===== src/rtl/tc_pkg.sv =====
// Shared definitions for the memory-mapped down-counting timer.
// Provides register word offsets, CTRL bit positions, FSM state type
// and MODE encodings used by timer_counter.
package tc_pkg;

    // Register word offsets (addr[3:2])
    localparam logic [1:0] TC_CTRL   = 2'd0;
    localparam logic [1:0] TC_PRESET = 2'd1;
    localparam logic [1:0] TC_COUNT  = 2'd2;

    // CTRL bit indices
    localparam int unsigned CTRL_EN      = 0;
    localparam int unsigned CTRL_MODE_LO = 1;
    localparam int unsigned CTRL_MODE_HI = 2;
    localparam int unsigned CTRL_IM      = 3;

    // Timer FSM states
    typedef enum logic [1:0] {
        S_IDLE = 2'd0,
        S_LOAD = 2'd1,
        S_CNT  = 2'd2,
        S_INT  = 2'd3
    } tc_state_e;

    // MODE field encodings (2 and 3 behave as one-shot)
    localparam logic [1:0] MODE_ONESHOT = 2'd0;
    localparam logic [1:0] MODE_AUTO    = 2'd1;

endpackage


===== src/rtl/timer_counter.sv =====
// Memory-mapped down-counting timer with interrupt.
// Ports:
//   clk    - system clock, rising edge
//   reset  - synchronous, active-low reset
//   addr   - byte address from bridge, only [3:2] decoded
//   we     - write strobe, already qualified by the bridge address hit
//   wd     - write data
//   rd     - read data, combinational from addr[3:2]
//   irq    - interrupt request = IM & irq_flag
// Registers: 0 CTRL {IM, MODE[1:0], EN}, 1 PRESET, 2 COUNT (read-only).
module timer_counter #(
    parameter logic [31:0] RESET_PRESET = 32'h0
) (
    input  logic        clk,
    input  logic        reset,
    input  logic [31:0] addr,
    input  logic        we,
    input  logic [31:0] wd,
    output logic [31:0] rd,
    output logic        irq
);
    import tc_pkg::*;

    tc_state_e   r_state;
    logic [3:0]  r_ctrl;
    logic [31:0] r_preset;
    logic [31:0] r_count;
    logic        r_flag;

    tc_state_e   w_state_nxt;
    logic [3:0]  w_ctrl_nxt;
    logic [31:0] w_preset_nxt;
    logic [31:0] w_count_nxt;
    logic        w_flag_nxt;

    logic [1:0]  w_off;
    logic        w_en;
    logic [1:0]  w_mode;
    logic        w_unused_addr;

    assign w_off         = addr[3:2];
    assign w_en          = r_ctrl[CTRL_EN];
    assign w_mode        = r_ctrl[CTRL_MODE_HI:CTRL_MODE_LO];
    assign w_unused_addr = ^{addr[31:4], addr[1:0]};

    // FSM and register-file next values; the bus write is applied after
    // the FSM update so a same-cycle CPU write overrides FSM changes.
    always_comb begin
        w_state_nxt  = r_state;
        w_ctrl_nxt   = r_ctrl;
        w_preset_nxt = r_preset;
        w_count_nxt  = r_count;
        w_flag_nxt   = r_flag;

        case (r_state)
            S_IDLE: begin
                if (w_en) begin
                    w_state_nxt = S_LOAD;
                end
            end
            S_LOAD: begin
                w_count_nxt = r_preset;
                w_state_nxt = S_CNT;
            end
            S_CNT: begin
                if (!w_en) begin
                    w_state_nxt = S_IDLE;
                end else if (r_count == '0) begin
                    w_state_nxt = S_INT;
                    w_flag_nxt  = 1'b1;
                end else begin
                    w_count_nxt = r_count - 32'd1;
                end
            end
            S_INT: begin
                w_state_nxt = S_IDLE;
                if (w_mode == MODE_AUTO) begin
                    // auto-reload: EN stays set, flag is a one-cycle pulse
                    w_flag_nxt = 1'b0;
                end else begin
                    w_ctrl_nxt[CTRL_EN] = 1'b0;
                end
            end
            default: w_state_nxt = S_IDLE;
        endcase

        if (we) begin
            case (w_off)
                TC_CTRL: begin
                    w_ctrl_nxt = wd[3:0];
                    w_flag_nxt = 1'b0;
                end
                TC_PRESET: begin
                    w_preset_nxt = wd;
                    w_flag_nxt   = 1'b0;
                end
                default: ;
            endcase
        end
    end

    always_ff @(posedge clk) begin
        if (!reset) begin
            r_state  <= S_IDLE;
            r_ctrl   <= '0;
            r_preset <= RESET_PRESET;
            r_count  <= '0;
            r_flag   <= 1'b0;
        end else begin
            r_state  <= w_state_nxt;
            r_ctrl   <= w_ctrl_nxt;
            r_preset <= w_preset_nxt;
            r_count  <= w_count_nxt;
            r_flag   <= w_flag_nxt;
        end
    end

    always_comb begin
        rd = '0;
        case (w_off)
            TC_CTRL:   rd = {28'b0, r_ctrl};
            TC_PRESET: rd = r_preset;
            TC_COUNT:  rd = r_count;
            default:   rd = '0;
        endcase
    end

    assign irq = r_ctrl[CTRL_IM] & r_flag;

endmodule


===== config.mk =====
export PLATFORM = ihp-sg13g2
export DESIGN_NAME = timer_counter
export DESIGN_NICKNAME = d
export VERILOG_FILES = /design/src/rtl/tc_pkg.sv /design/src/rtl/timer_counter.sv
export SDC_FILE = /design/constraint.sdc
export NUM_CORES = 1
export LEC_CHECK = 0
export ABC_AREA = 1
export ABC_CLOCK_PERIOD_IN_PS = 3150
export BUFFER_PORTS_ARGS = -buffer_cell sg13g2_buf_2
export CAP_MARGIN = 20
export CORE_MARGIN = 17
export CORE_UTILIZATION = 60
export DETAILED_ROUTE_END_ITERATION = 6
export GPL_TIMING_DRIVEN = 0
export PLACE_DENSITY = 0.87
export SYNTH_ARGS = -nofsm -noshare
export SYNTH_HDL_FRONTEND = slang
export SYNTH_SLANG_ARGS = --single-unit

===== constraint.sdc =====
create_clock -name clk -period 3.15 [get_ports clk]
set_input_delay 0 -clock clk [delete_from_list [all_inputs] [get_ports clk]]
set_output_delay 0 -clock clk [all_outputs]
set_load 0.005 [all_outputs]

==> reports/results.ini, run 1 <==
[outcome]
status=finished, violations left
failed_checks=max-fanout violations

[cells_and_area]
n_fill_cell=487
final_common_cell=o21ai_1
area_growth_pct=30.7
postLayoutCoreUtil_pct=82.5
layout.nets=869
seq_area_mm2=0.00348
multiInputGateArea_mm2=0.00350
diodes=0
drive_gt1_share_pct=17.3
layout_common_cells=o21ai_1 (101), inv_1 (94), nand2_1 (88)

[critical_path]
cpPeakStageDelay_ns=0.30
r2r_cells=17
path_max_fanout=8
r2r_end=r_count[14]
crit_required_ns=3.36
critPathMostFrequentCell=nor3_2
crit_chain=nor2_2 -> nand4_1 -> nor3_2 -> nand4_1 -> nor3_2 -> nand3_1 -> buf_4 -> nor3_2 -> nand3_1 -> nand2_2 -> nand2_2 -> buf_8 -> buf_16 -> buf_1 -> buf_16 -> buf_1 -> a21oi_2
slowest_stage=nand4_1
crit_arrival_ns=3.10
crit_path_end_kind=flip-flop
path_delay_family=simple AND/OR/NAND/NOR gates
r2r_start=r_count[0]
crit_buf_inv=6
startpoint_type=flip-flop
critPathKind=flip-flop to flip-flop
regToRegSetupSlack_ns=0.26

[clocking]
numCtsBuffers=17
clock_path_buffers=2
hold_buffers=39
cts_setup_buffers=0
cts_tree=done
ctsResizeCount=0
clk_latency_ns=0.34
clock-sinks=71
cts-root-buf=buf_4
path_clk_slew_ns=0.03
htree_levels=4

[timing]
final_max_slew_viol_count=0
rsz0062_at_grt=no
final-hold-violation-count=0
skew_ns=0.00287
worstMarginPinSlew_ns=0.325
drv_fanout=1
setup_tns_ns=0
relSlewSlack_pct=87.0
layout_min_cycle_time_ns=2.89
timing.hold.ws_ns=0.109
max_freq_mhz=346
setup_slack_ns=0.259
setup_viol=0
layout_worst_path_cycle_share_pct=91.8

[synthesis]
seq_area_frac_synth_pct=43.8
syn_area_mm2=0.00794
synth_cell_type_count=31
avgSynthCellArea_um2=13.8
netlist_top_cells_area=dfrbpq_1 (44%), o21ai_1 (12%), nand2_1 (8.0%)
yosys_warnings=1
synthCells=574
synth_seq_cells=71
yosysTopAreaCellShare_pct=43.8
synth_top_cell_by_area=dfrbpq_1

[power]
leakage_nw=219
worst_ir_drop_vdd_uv=3950
power_mw=2.17
cellPowerDensity_mw_per_mm2=209

[floorplanning]
initial_core_util_pct=63.2
fp.dieH_um=149
taps=0
core_area_mm2=0.0126
io_pins=100
rows=29
die_x_um=149
die_area_mm2=0.0222

[placed_design]
dp_hpwl_um=14600
port_buffers=68
gp_congestion=0.473
pre_cts_ws_ns=0.302

[global_route]
grt_max_degree=17
first_global_vias=4599
gr-total-overflow=0
antenna_found_initial=0
grt_use_total_pct=12.4
grt_pass1_wl_um=30800

[routing]
num_vias=4746
drt_iter0_drc=474
wl_um=19700
drt-wirelength-per-cell_um=24.3
antenna_left=0
drt-pass1-iter-count=5
via_per_inst=5.87
drc=0

[worst_hold_path]
hold_path_depth=6
min-delay-start=addr[3]
hold_class=input pin to flip-flop
min_to=r_ctrl[0]

[run]
maxCapViolCount=0

-- stage by stage --
| step | cells | instance area, um2 |
|---|---|---|
| 2_1_floorplan | 644 | 8450 |
| 3_3_place_gp | 712 | 9070 |
| 3_5_place_dp | 744 | 9300 |
| 4_1_cts | 809 | 10400 |
| 5_1_grt | 809 | 10400 |
| 6_report | 809 | 10400 |
-- final cells by class --
type	count	area share, %
buffer	34	4.48
clock inverter	9	0.472
clock buffer	17	3.78
timing repair buffer	139	14.3
inverter	87	4.70
sequential	71	33.5
multi-input combinational	381	33.8
tie	71	4.97
-- logic make-up (layout without fill, tap and decap cells) --
| family | after synthesis | after routing | share of synthesized area, % |
|---|---|---|---|
| simple gates | 189 | 189 | 20.1 |
| compound gates | 183 | 183 | 22.4 |
| buf+inv | 121 | 286 | 12.0 |
| flops | 71 | 71 | 43.8 |
| xor+xnor | 9 | 9 | 1.64 |
| other cells | 1 | 71 | 0.0914 |
-- sequential cells by signal, summed over array words and instances, names as in the netlist --
register and cells:
r_ctrl 4, r_flag 1, r_preset 32, r_count 32, r_state 2
-- synth_stat cells (all sizes together) --
master,n
a21o,1
a21oi,77
a22oi,4
and2,1
buf,34
dfrbpq,71
inv,87
nand2,101
nand2b,3
nand3,20
nand3b,2
nand4,3
nor2,36
nor2b,6
nor3,14
nor4,1
o21ai,101
or2,2
tiehi,1
xnor2,7
xor2,2
-- routing by layer --
metal	part of all wire, %	vias to the layer above	global-route usage (%)	routed length (um)
Metal4	9.1	12	1.44	1800
Metal3	39	301	17.4	7710
Metal1	-	2311	-	-
Metal2	51	2122	32.6	10100
Metal5	0.47	-	0	92
-- worst max path at each step --
stage / start / endpoint / slack (ns) / cells after the start
after floorplan: r_count[0] / r_count[6] / 1.19 / 15
after global placement: r_count[0] / r_count[15] / 0.88 / 16
after detailed placement: r_count[0] / r_count[14] / 0.30 / 17
after CTS: r_count[0] / r_count[14] / 0.30 / 17
after global routing: r_count[0] / r_count[9] / 0.02 / 17
final: r_count[0] / r_count[14] / 0.26 / 17
-- worst min-delay path: stages --
cell     delay (ns)
buf_2          0.06
inv_1          0.05
nand2_1        0.06
nor2_1         0.12
nand2_1        0.06
a21oi_1        0.05
-- power breakdown --
group	internal [mW]	switching (mW)	total, mW
sequential	1.26	0.0159	1.27
clock	0.391	0.258	0.649
combinational	0.104	0.140	0.245
total	1.75	0.414	2.17
No activity file was read; power rests on OpenSTA's default activity.
==> inputs of run 2 (changes only) <==
--- a/config.mk
+++ b/config.mk
@@ -5,15 +5,15 @@
 export SDC_FILE = /design/constraint.sdc
 export NUM_CORES = 1
 export LEC_CHECK = 0
-export ABC_AREA = 1
+export ABC_AREA = 0
 export ABC_CLOCK_PERIOD_IN_PS = 3150
 export BUFFER_PORTS_ARGS = -buffer_cell sg13g2_buf_2
 export CAP_MARGIN = 20
 export CORE_MARGIN = 17
-export CORE_UTILIZATION = 60
+export CORE_UTILIZATION = 61
 export DETAILED_ROUTE_END_ITERATION = 6
 export GPL_TIMING_DRIVEN = 0
-export PLACE_DENSITY = 0.87
+export PLACE_DENSITY = 0.89
 export SYNTH_ARGS = -nofsm -noshare
 export SYNTH_HDL_FRONTEND = slang
 export SYNTH_SLANG_ARGS = --single-unit
==> run 2 against run 1 <==
Effect of this change: the flow still finishes with violations (max-fanout violations); critical path type unchanged; worst setup slack gained 0.83 ns; non-clock buffer count grew 26; critical path depth shrank 5; sequential power is essentially flat; via count grew 10%; largest cell class unchanged; synthesized area grew 0.53%; hold slack lost 0.050 ns; clock power is essentially flat; critical endpoint is now r_count[25]; cell area grew 0.14%; clock skew grew 0.0095 ns; global-route usage grew 1.7 points; utilization grew 0.81 points.
==> reports/results.ini, run 2 <==
[clocking]
clk_latency_ns=0.34  ; about the same
ctsResizeCount=0  ; unchanged
numCtsBuffers=17  ; unchanged
clock-sinks=71  ; unchanged
clock_path_buffers=2  ; unchanged
cts-root-buf=buf_4
path_clk_slew_ns=0.04  ; about the same
htree_levels=4  ; unchanged
cts_tree=done

[floorplanning]
core_area_mm2=0.0125  ; -0.84%
initial_core_util_pct=64.0  ; +0.87 points
fp.dieH_um=148  ; -0.44%
rows=29  ; unchanged
taps=0  ; unchanged
die_x_um=148  ; -0.44%
die_area_mm2=0.0220  ; -0.87%
io_pins=100  ; unchanged

[timing]
max_freq_mhz=484  ; +40%
setup_slack_ns=1.08  ; +0.826 ns
timing.hold.ws_ns=0.0586  ; -0.0504 ns
setup_tns_ns=0  ; unchanged
layout_worst_path_cycle_share_pct=65.6  ; -26 points
worstMarginPinSlew_ns=0.312  ; -0.0128 ns
drv_fanout=1  ; unchanged
final_max_slew_viol_count=0  ; unchanged
skew_ns=0.0123  ; +0.00946 ns
relSlewSlack_pct=87.6  ; +0.51 points
setup_viol=0  ; unchanged
final-hold-violation-count=0  ; unchanged
layout_min_cycle_time_ns=2.07  ; -0.826 ns
rsz0062_at_grt=no

[routing]
num_vias=5241  ; +10%
drt-pass1-iter-count=5  ; unchanged
wl_um=22000  ; +12%
antenna_left=0  ; unchanged
drc=0  ; unchanged
drt_iter0_drc=669  ; +41%
drt-wirelength-per-cell_um=27.3  ; +12%
via_per_inst=6.49  ; +11%

[cells_and_area]
fin_area_mm2=0.0104  ; +0.14%
layout_common_cells=buf_1 (83), buf_2 (71), dfrbpq_1 (71), tiehi (71), nand2_1 (69)
n_fill_cell=475  ; -2.5%
layout.nets=867  ; -0.23%
area_growth_pct=30.2
drive_gt1_share_pct=12.4  ; -4.9 points
reg_top3=r_count: 32 flops, r_preset: 32 flops, r_ctrl: 4 flops
fin_cells=807  ; -0.25%
final_common_cell=buf_1
seq_area_mm2=0.00348  ; unchanged
multiInputGateArea_mm2=0.00370  ; +5.6%
postLayoutCoreUtil_pct=83.3  ; +0.81 points
diodes=0  ; unchanged

[placed_design]
gp_congestion=0.516  ; +8.9%
port_buffers=65  ; -4.4%
dpl_cell_area_mm2=0.00938  ; +0.86%
place_inst=746  ; +0.27%
dp_hpwl_um=16400  ; +12%
pre_cts_ws_ns=1.17  ; +0.872 ns

[critical_path]
critPathKind=flip-flop to flip-flop
startpoint_type=flip-flop
crit_arrival_ns=2.25  ; -0.85 ns
startpoint=r_state[1]
crit_path_end_kind=flip-flop
r2r_start=r_state[1]
crit_required_ns=3.34  ; -0.02 ns
path_max_fanout=8  ; unchanged

[power]
power_mw=2.11  ; -2.4%
leakage_nw=208  ; -5.1%
worst_ir_drop_vdd_uv=2930  ; -26%
cellPowerDensity_mw_per_mm2=204  ; -2.5%

[global_route]
grt_pass1_wl_um=35000  ; +14%
grt_max_degree=17  ; unchanged
first_global_vias=5047  ; +9.7%
antenna_found_initial=0  ; unchanged
gr-total-overflow=0  ; unchanged
grt_use_total_pct=14.1  ; +1.7 points

[synthesis]
yosysTopAreaCellShare_pct=43.6  ; -0.22 points
yosys_most_used_dff=dfrbpq_1
synthCells=570  ; -0.70%
netlist_top_cells_area=dfrbpq_1 (44%), a21oi_1 (7.7%), nand3_1 (6.8%)
synth_seq_cells=71  ; unchanged
synth_cell_type_count=29  ; -6.5%
yosys_warnings=1  ; unchanged
synth_most_common_cell=dfrbpq_1
seq_area_frac_synth_pct=43.6  ; -0.22 points
syn_area_mm2=0.00798  ; +0.53%
avgSynthCellArea_um2=14.0  ; +1.2%
ys_top_cells_by_count=dfrbpq_1 (71), nand2_1 (69), a21oi_1 (68), nand3_1 (60), o21ai_1 (44)
synth_top_cell_by_area=dfrbpq_1

[run]
maxCapViolCount=0  ; unchanged

[outcome]
failed_checks=max-fanout violations
status=finished, violations left

[worst_hold_path]
hold_class=input pin to flip-flop
min-delay-start=addr[2]

run 2: cell count changes after synthesis, sizes merged, moves of 24 or more:
cell / delta
inv: -47
buf: +24
o21ai: -57
a22oi: +30
nand2: -32
nand3: +40
run 2: path summary, 6_finish.rpt:
kind / to / slack, ns / cells past startpoint
max: r_count[25] / 1.08 / 12
min: r_ctrl[3] / 0.06 / 4
max reg2reg: r_count[25] / 1.08 / 12
min reg2reg: r_preset[20] / 0.32 / 2
run 2: what timing repair did:
item,CTS,global route
hold buffers,35,0
setup endpoints to repair,0,0
endpoints found under the hold margin,37,0
setup buffers,0,0
run 2: final cells by class:
type,count,area share [%]
Inverter,40,2.10
Timing Repair Buffer,141,14.0
Clock inverter,9,0.471
Clock buffer,17,3.77
Tie cell,71,4.96
Buffer,58,5.59
Sequential cell,71,33.5
Multi-Input combinational cell,400,35.6
run 2: logic make-up (layout without fill, tap and decap cells):
group | count (synthesis) | after routing | share of synthesized area [%]
and+or+nand+nor | 244 | 244 | 27.1
AOI/OAI and AO/OA | 153 | 153 | 18.6
buffers and inverters | 98 | 265 | 10.0
DFF | 71 | 71 | 43.6
muxes | 3 | 3 | 0.682
other | 1 | 71 | 0.0909
run 2: power by group:
part	switching (mW)	internal (mW)	total, mW
sequential	0.0100	1.24	1.25
clock	0.260	0.391	0.652
combinational	0.121	0.0903	0.212
total	0.391	1.72	2.11
run 2: critical path, stage by stage (launching register included):
cell and delay (ns):
dfrbpq_1 0.17, buf_1 0.16, nor2b_1 0.14, buf_2 0.10
buf_1 0.23, and2_1 0.14, buf_2 0.08, buf_1 0.20
a21oi_1 0.12, buf_4 0.11, buf_1 0.16, or2_1 0.14
a221oi_1 0.15
run 2: per-layer routing:
| layer | global-route usage (%) | share of wire (%) | vias to the layer above | routed length, um |
|---|---|---|---|---|
| Metal5 | 0 | 0.33 | - | 72 |
| Metal3 | 20.4 | 41 | 431 | 9070 |
| Metal4 | 1.30 | 11 | 11 | 2400 |
| Metal2 | 36.6 | 48 | 2368 | 10500 |
| Metal1 | - | - | 2431 | - |
==> inputs of run 3 (changes only) <==
--- a/config.mk
+++ b/config.mk
@@ -6,14 +6,14 @@
 export NUM_CORES = 1
 export LEC_CHECK = 0
 export ABC_AREA = 0
-export ABC_CLOCK_PERIOD_IN_PS = 3150
+export ABC_CLOCK_PERIOD_IN_PS = 1900
 export BUFFER_PORTS_ARGS = -buffer_cell sg13g2_buf_2
 export CAP_MARGIN = 20
 export CORE_MARGIN = 17
-export CORE_UTILIZATION = 61
+export CORE_UTILIZATION = 51
 export DETAILED_ROUTE_END_ITERATION = 6
 export GPL_TIMING_DRIVEN = 0
-export PLACE_DENSITY = 0.89
+export PLACE_DENSITY = 0.79
 export SYNTH_ARGS = -nofsm -noshare
 export SYNTH_HDL_FRONTEND = slang
 export SYNTH_SLANG_ARGS = --single-unit
==> constraint.sdc (replaced) <==
create_clock -name clk -period 1.9 [get_ports clk]
set_input_delay 0 -clock clk [delete_from_list [all_inputs] [get_ports clk]]
set_output_delay 0 -clock clk [all_outputs]
set_load 0.005 [all_outputs]
==> run 3 against run 2 <==
Effect of this change: the run still ends with max-fanout violations unresolved; clock power grew 67%; die area grew 15%; clock skew shrank 0.0034 ns; fmax grew 15%; register-to-register slack lost 0.98 ns; largest power group unchanged.
==> reports/results.ini, run 3 (synthesized netlist as in run 2, its figures left out) <==
[critical_path]
critPathKind=flip-flop to flip-flop
crit_arrival_ns=2.02  ; -0.23 ns
startpoint_type=flip-flop
crit_buf_inv=6  ; -1
path_delay_family=simple AND/OR/NAND/NOR gates
crit_required_ns=2.12  ; -1.22 ns
path_max_fanout=8  ; unchanged
crit_chain=nor4_2 -> buf_8 -> buf_2 -> and4_1 -> buf_8 -> nand3_1 -> buf_2 -> buf_4 -> buf_1 -> nand4_1 -> nand4_1 -> and2_1
crit_path_end_kind=flip-flop
slowest_stage=dfrbpq_1
cpPeakStageDelay_ns=0.23  ; about the same

[floorplanning]
core_area_mm2=0.0151  ; +21%
die_area_mm2=0.0253  ; +15%
die_x_um=159  ; +7.2%
io_pins=100  ; unchanged
rows=32  ; +10%
fp.dieH_um=159  ; +7.2%
initial_core_util_pct=52.9  ; -11 points
taps=0  ; unchanged

[global_route]
first_global_vias=4834  ; -4.2%
gr-total-overflow=0  ; unchanged
grt_use_total_pct=11.4  ; -2.6 points
grt_pass1_wl_um=33300  ; -4.8%
grt_max_degree=17  ; unchanged
antenna_found_initial=0  ; unchanged

[routing]
via_per_inst=6.15  ; -5.3%
drc=0  ; unchanged
wl_um=21200  ; -3.9%
num_vias=4972  ; -5.1%
drt_iter0_drc=484  ; -28%
drt-pass1-iter-count=5  ; unchanged
antenna_left=0  ; unchanged
drt-wirelength-per-cell_um=26.2  ; -4.0%

[outcome]
failed_checks=max-fanout violations
status=finished, violations left

[timing]
setup_slack_ns=0.103  ; -0.981 ns
max_freq_mhz=557  ; +15%
final-hold-violation-count=0  ; unchanged
timing.hold.ws_ns=0.0173  ; -0.0413 ns
setup_viol=0  ; unchanged
layout_min_cycle_time_ns=1.80  ; -0.269 ns
skew_ns=0.00888  ; -0.00345 ns
drv_fanout=1  ; unchanged
final_max_slew_viol_count=0  ; unchanged
worstMarginPinSlew_ns=0.320  ; +0.00773 ns
layout_worst_path_cycle_share_pct=94.6  ; +29 points
setup_tns_ns=0  ; unchanged
relSlewSlack_pct=87.2  ; -0.31 points
rsz0062_at_grt=no

[cells_and_area]
area_growth_pct=30.8
fin_area_mm2=0.0104  ; +0.49%
reg_top3=r_count: 32 flops, r_preset: 32 flops, r_ctrl: 4 flops
diodes=0  ; unchanged
fin_cells=808  ; +0.12%
layout.nets=868  ; +0.12%
postLayoutCoreUtil_pct=69.2  ; -14 points
layout_common_cells=buf_1 (76), buf_2 (76), tiehi (71)
drive_gt1_share_pct=13.6  ; +1.2 points

[clocking]
clock_path_buffers=2  ; unchanged
clock-sinks=71  ; unchanged
cts_tree=done
clk_latency_ns=0.34  ; about the same
cts-root-buf=buf_4
htree_levels=4  ; unchanged
numCtsBuffers=17  ; unchanged
path_clk_slew_ns=0.03  ; about the same

[placed_design]
pre_cts_ws_ns=-0.115  ; -1.29 ns
gp_congestion=0.518  ; +0.48%
port_buffers=65  ; unchanged
place_inst=746  ; unchanged
dp_hpwl_um=16100  ; -1.6%
dpl_cell_area_mm2=0.00938  ; unchanged

[run]
maxCapViolCount=0  ; unchanged

[power]
power_mw=3.52  ; +66%
cellPowerDensity_mw_per_mm2=337  ; +65%
worst_ir_drop_vdd_uv=6370  ; +120%
leakage_nw=354  ; +70%

[worst_hold_path]
hold_class=input pin to flip-flop

## run 3: per-layer routing
metal / track usage, % / vias to the layer above / wire length [um]
Metal1: - / 2438 / -
Metal2: 29.0 / 2238 / 10400
Metal3: 17.6 / 280 / 9090
Metal4: 0.552 / 16 / 1540
Metal5: 0 / - / 94
## run 3: final cells by class
| type | instances | area, um2 |
|---|---|---|
| plain buffers | 57 | 573 |
| clock buffers | 17 | 392 |
| clock inverters | 9 | 49.0 |
| fillers | 750 | 4650 |
| inverters | 40 | 218 |
| multi-input cells | 400 | 3710 |
| flip-flops and latches | 71 | 3480 |
| tie cells | 71 | 515 |
| repair buffers | 143 | 1500 |
## run 3: path summary, 6_finish.rpt
path	to	slack, ns	start	cells after the start
max	r_count[10]	0.10	r_count[2]	12
min	r_ctrl[3]	0.02	addr[2]	4
max reg2reg	r_count[10]	0.10	r_count[2]	12
min reg2reg	r_count[16]	0.32	r_count[16]	2
## run 3: worst min-delay path, stage by stage
cell and delay (ns):
buf_1 0.10, nor2_1 0.12, nand2_1 0.06, a21oi_1 0.05
## run 3: power breakdown
group | internal, mW | switching [mW] | total, mW
sequential | 2.06 | 0.0172 | 2.08
combinational | 0.155 | 0.196 | 0.351
clock | 0.649 | 0.440 | 1.09
total | 2.86 | 0.653 | 3.52
## run 3: what timing repair did
| action | in CTS | in global routing |
|---|---|---|
| hold buffers | 35 | 0 |
| setup endpoints to repair | 8 | 20 |
| pin swaps | 0 | 4 |
| gates resized for setup | 5 | 5 |
| hold endpoints to repair | 37 | 0 |
| setup buffers | 0 | 2 |
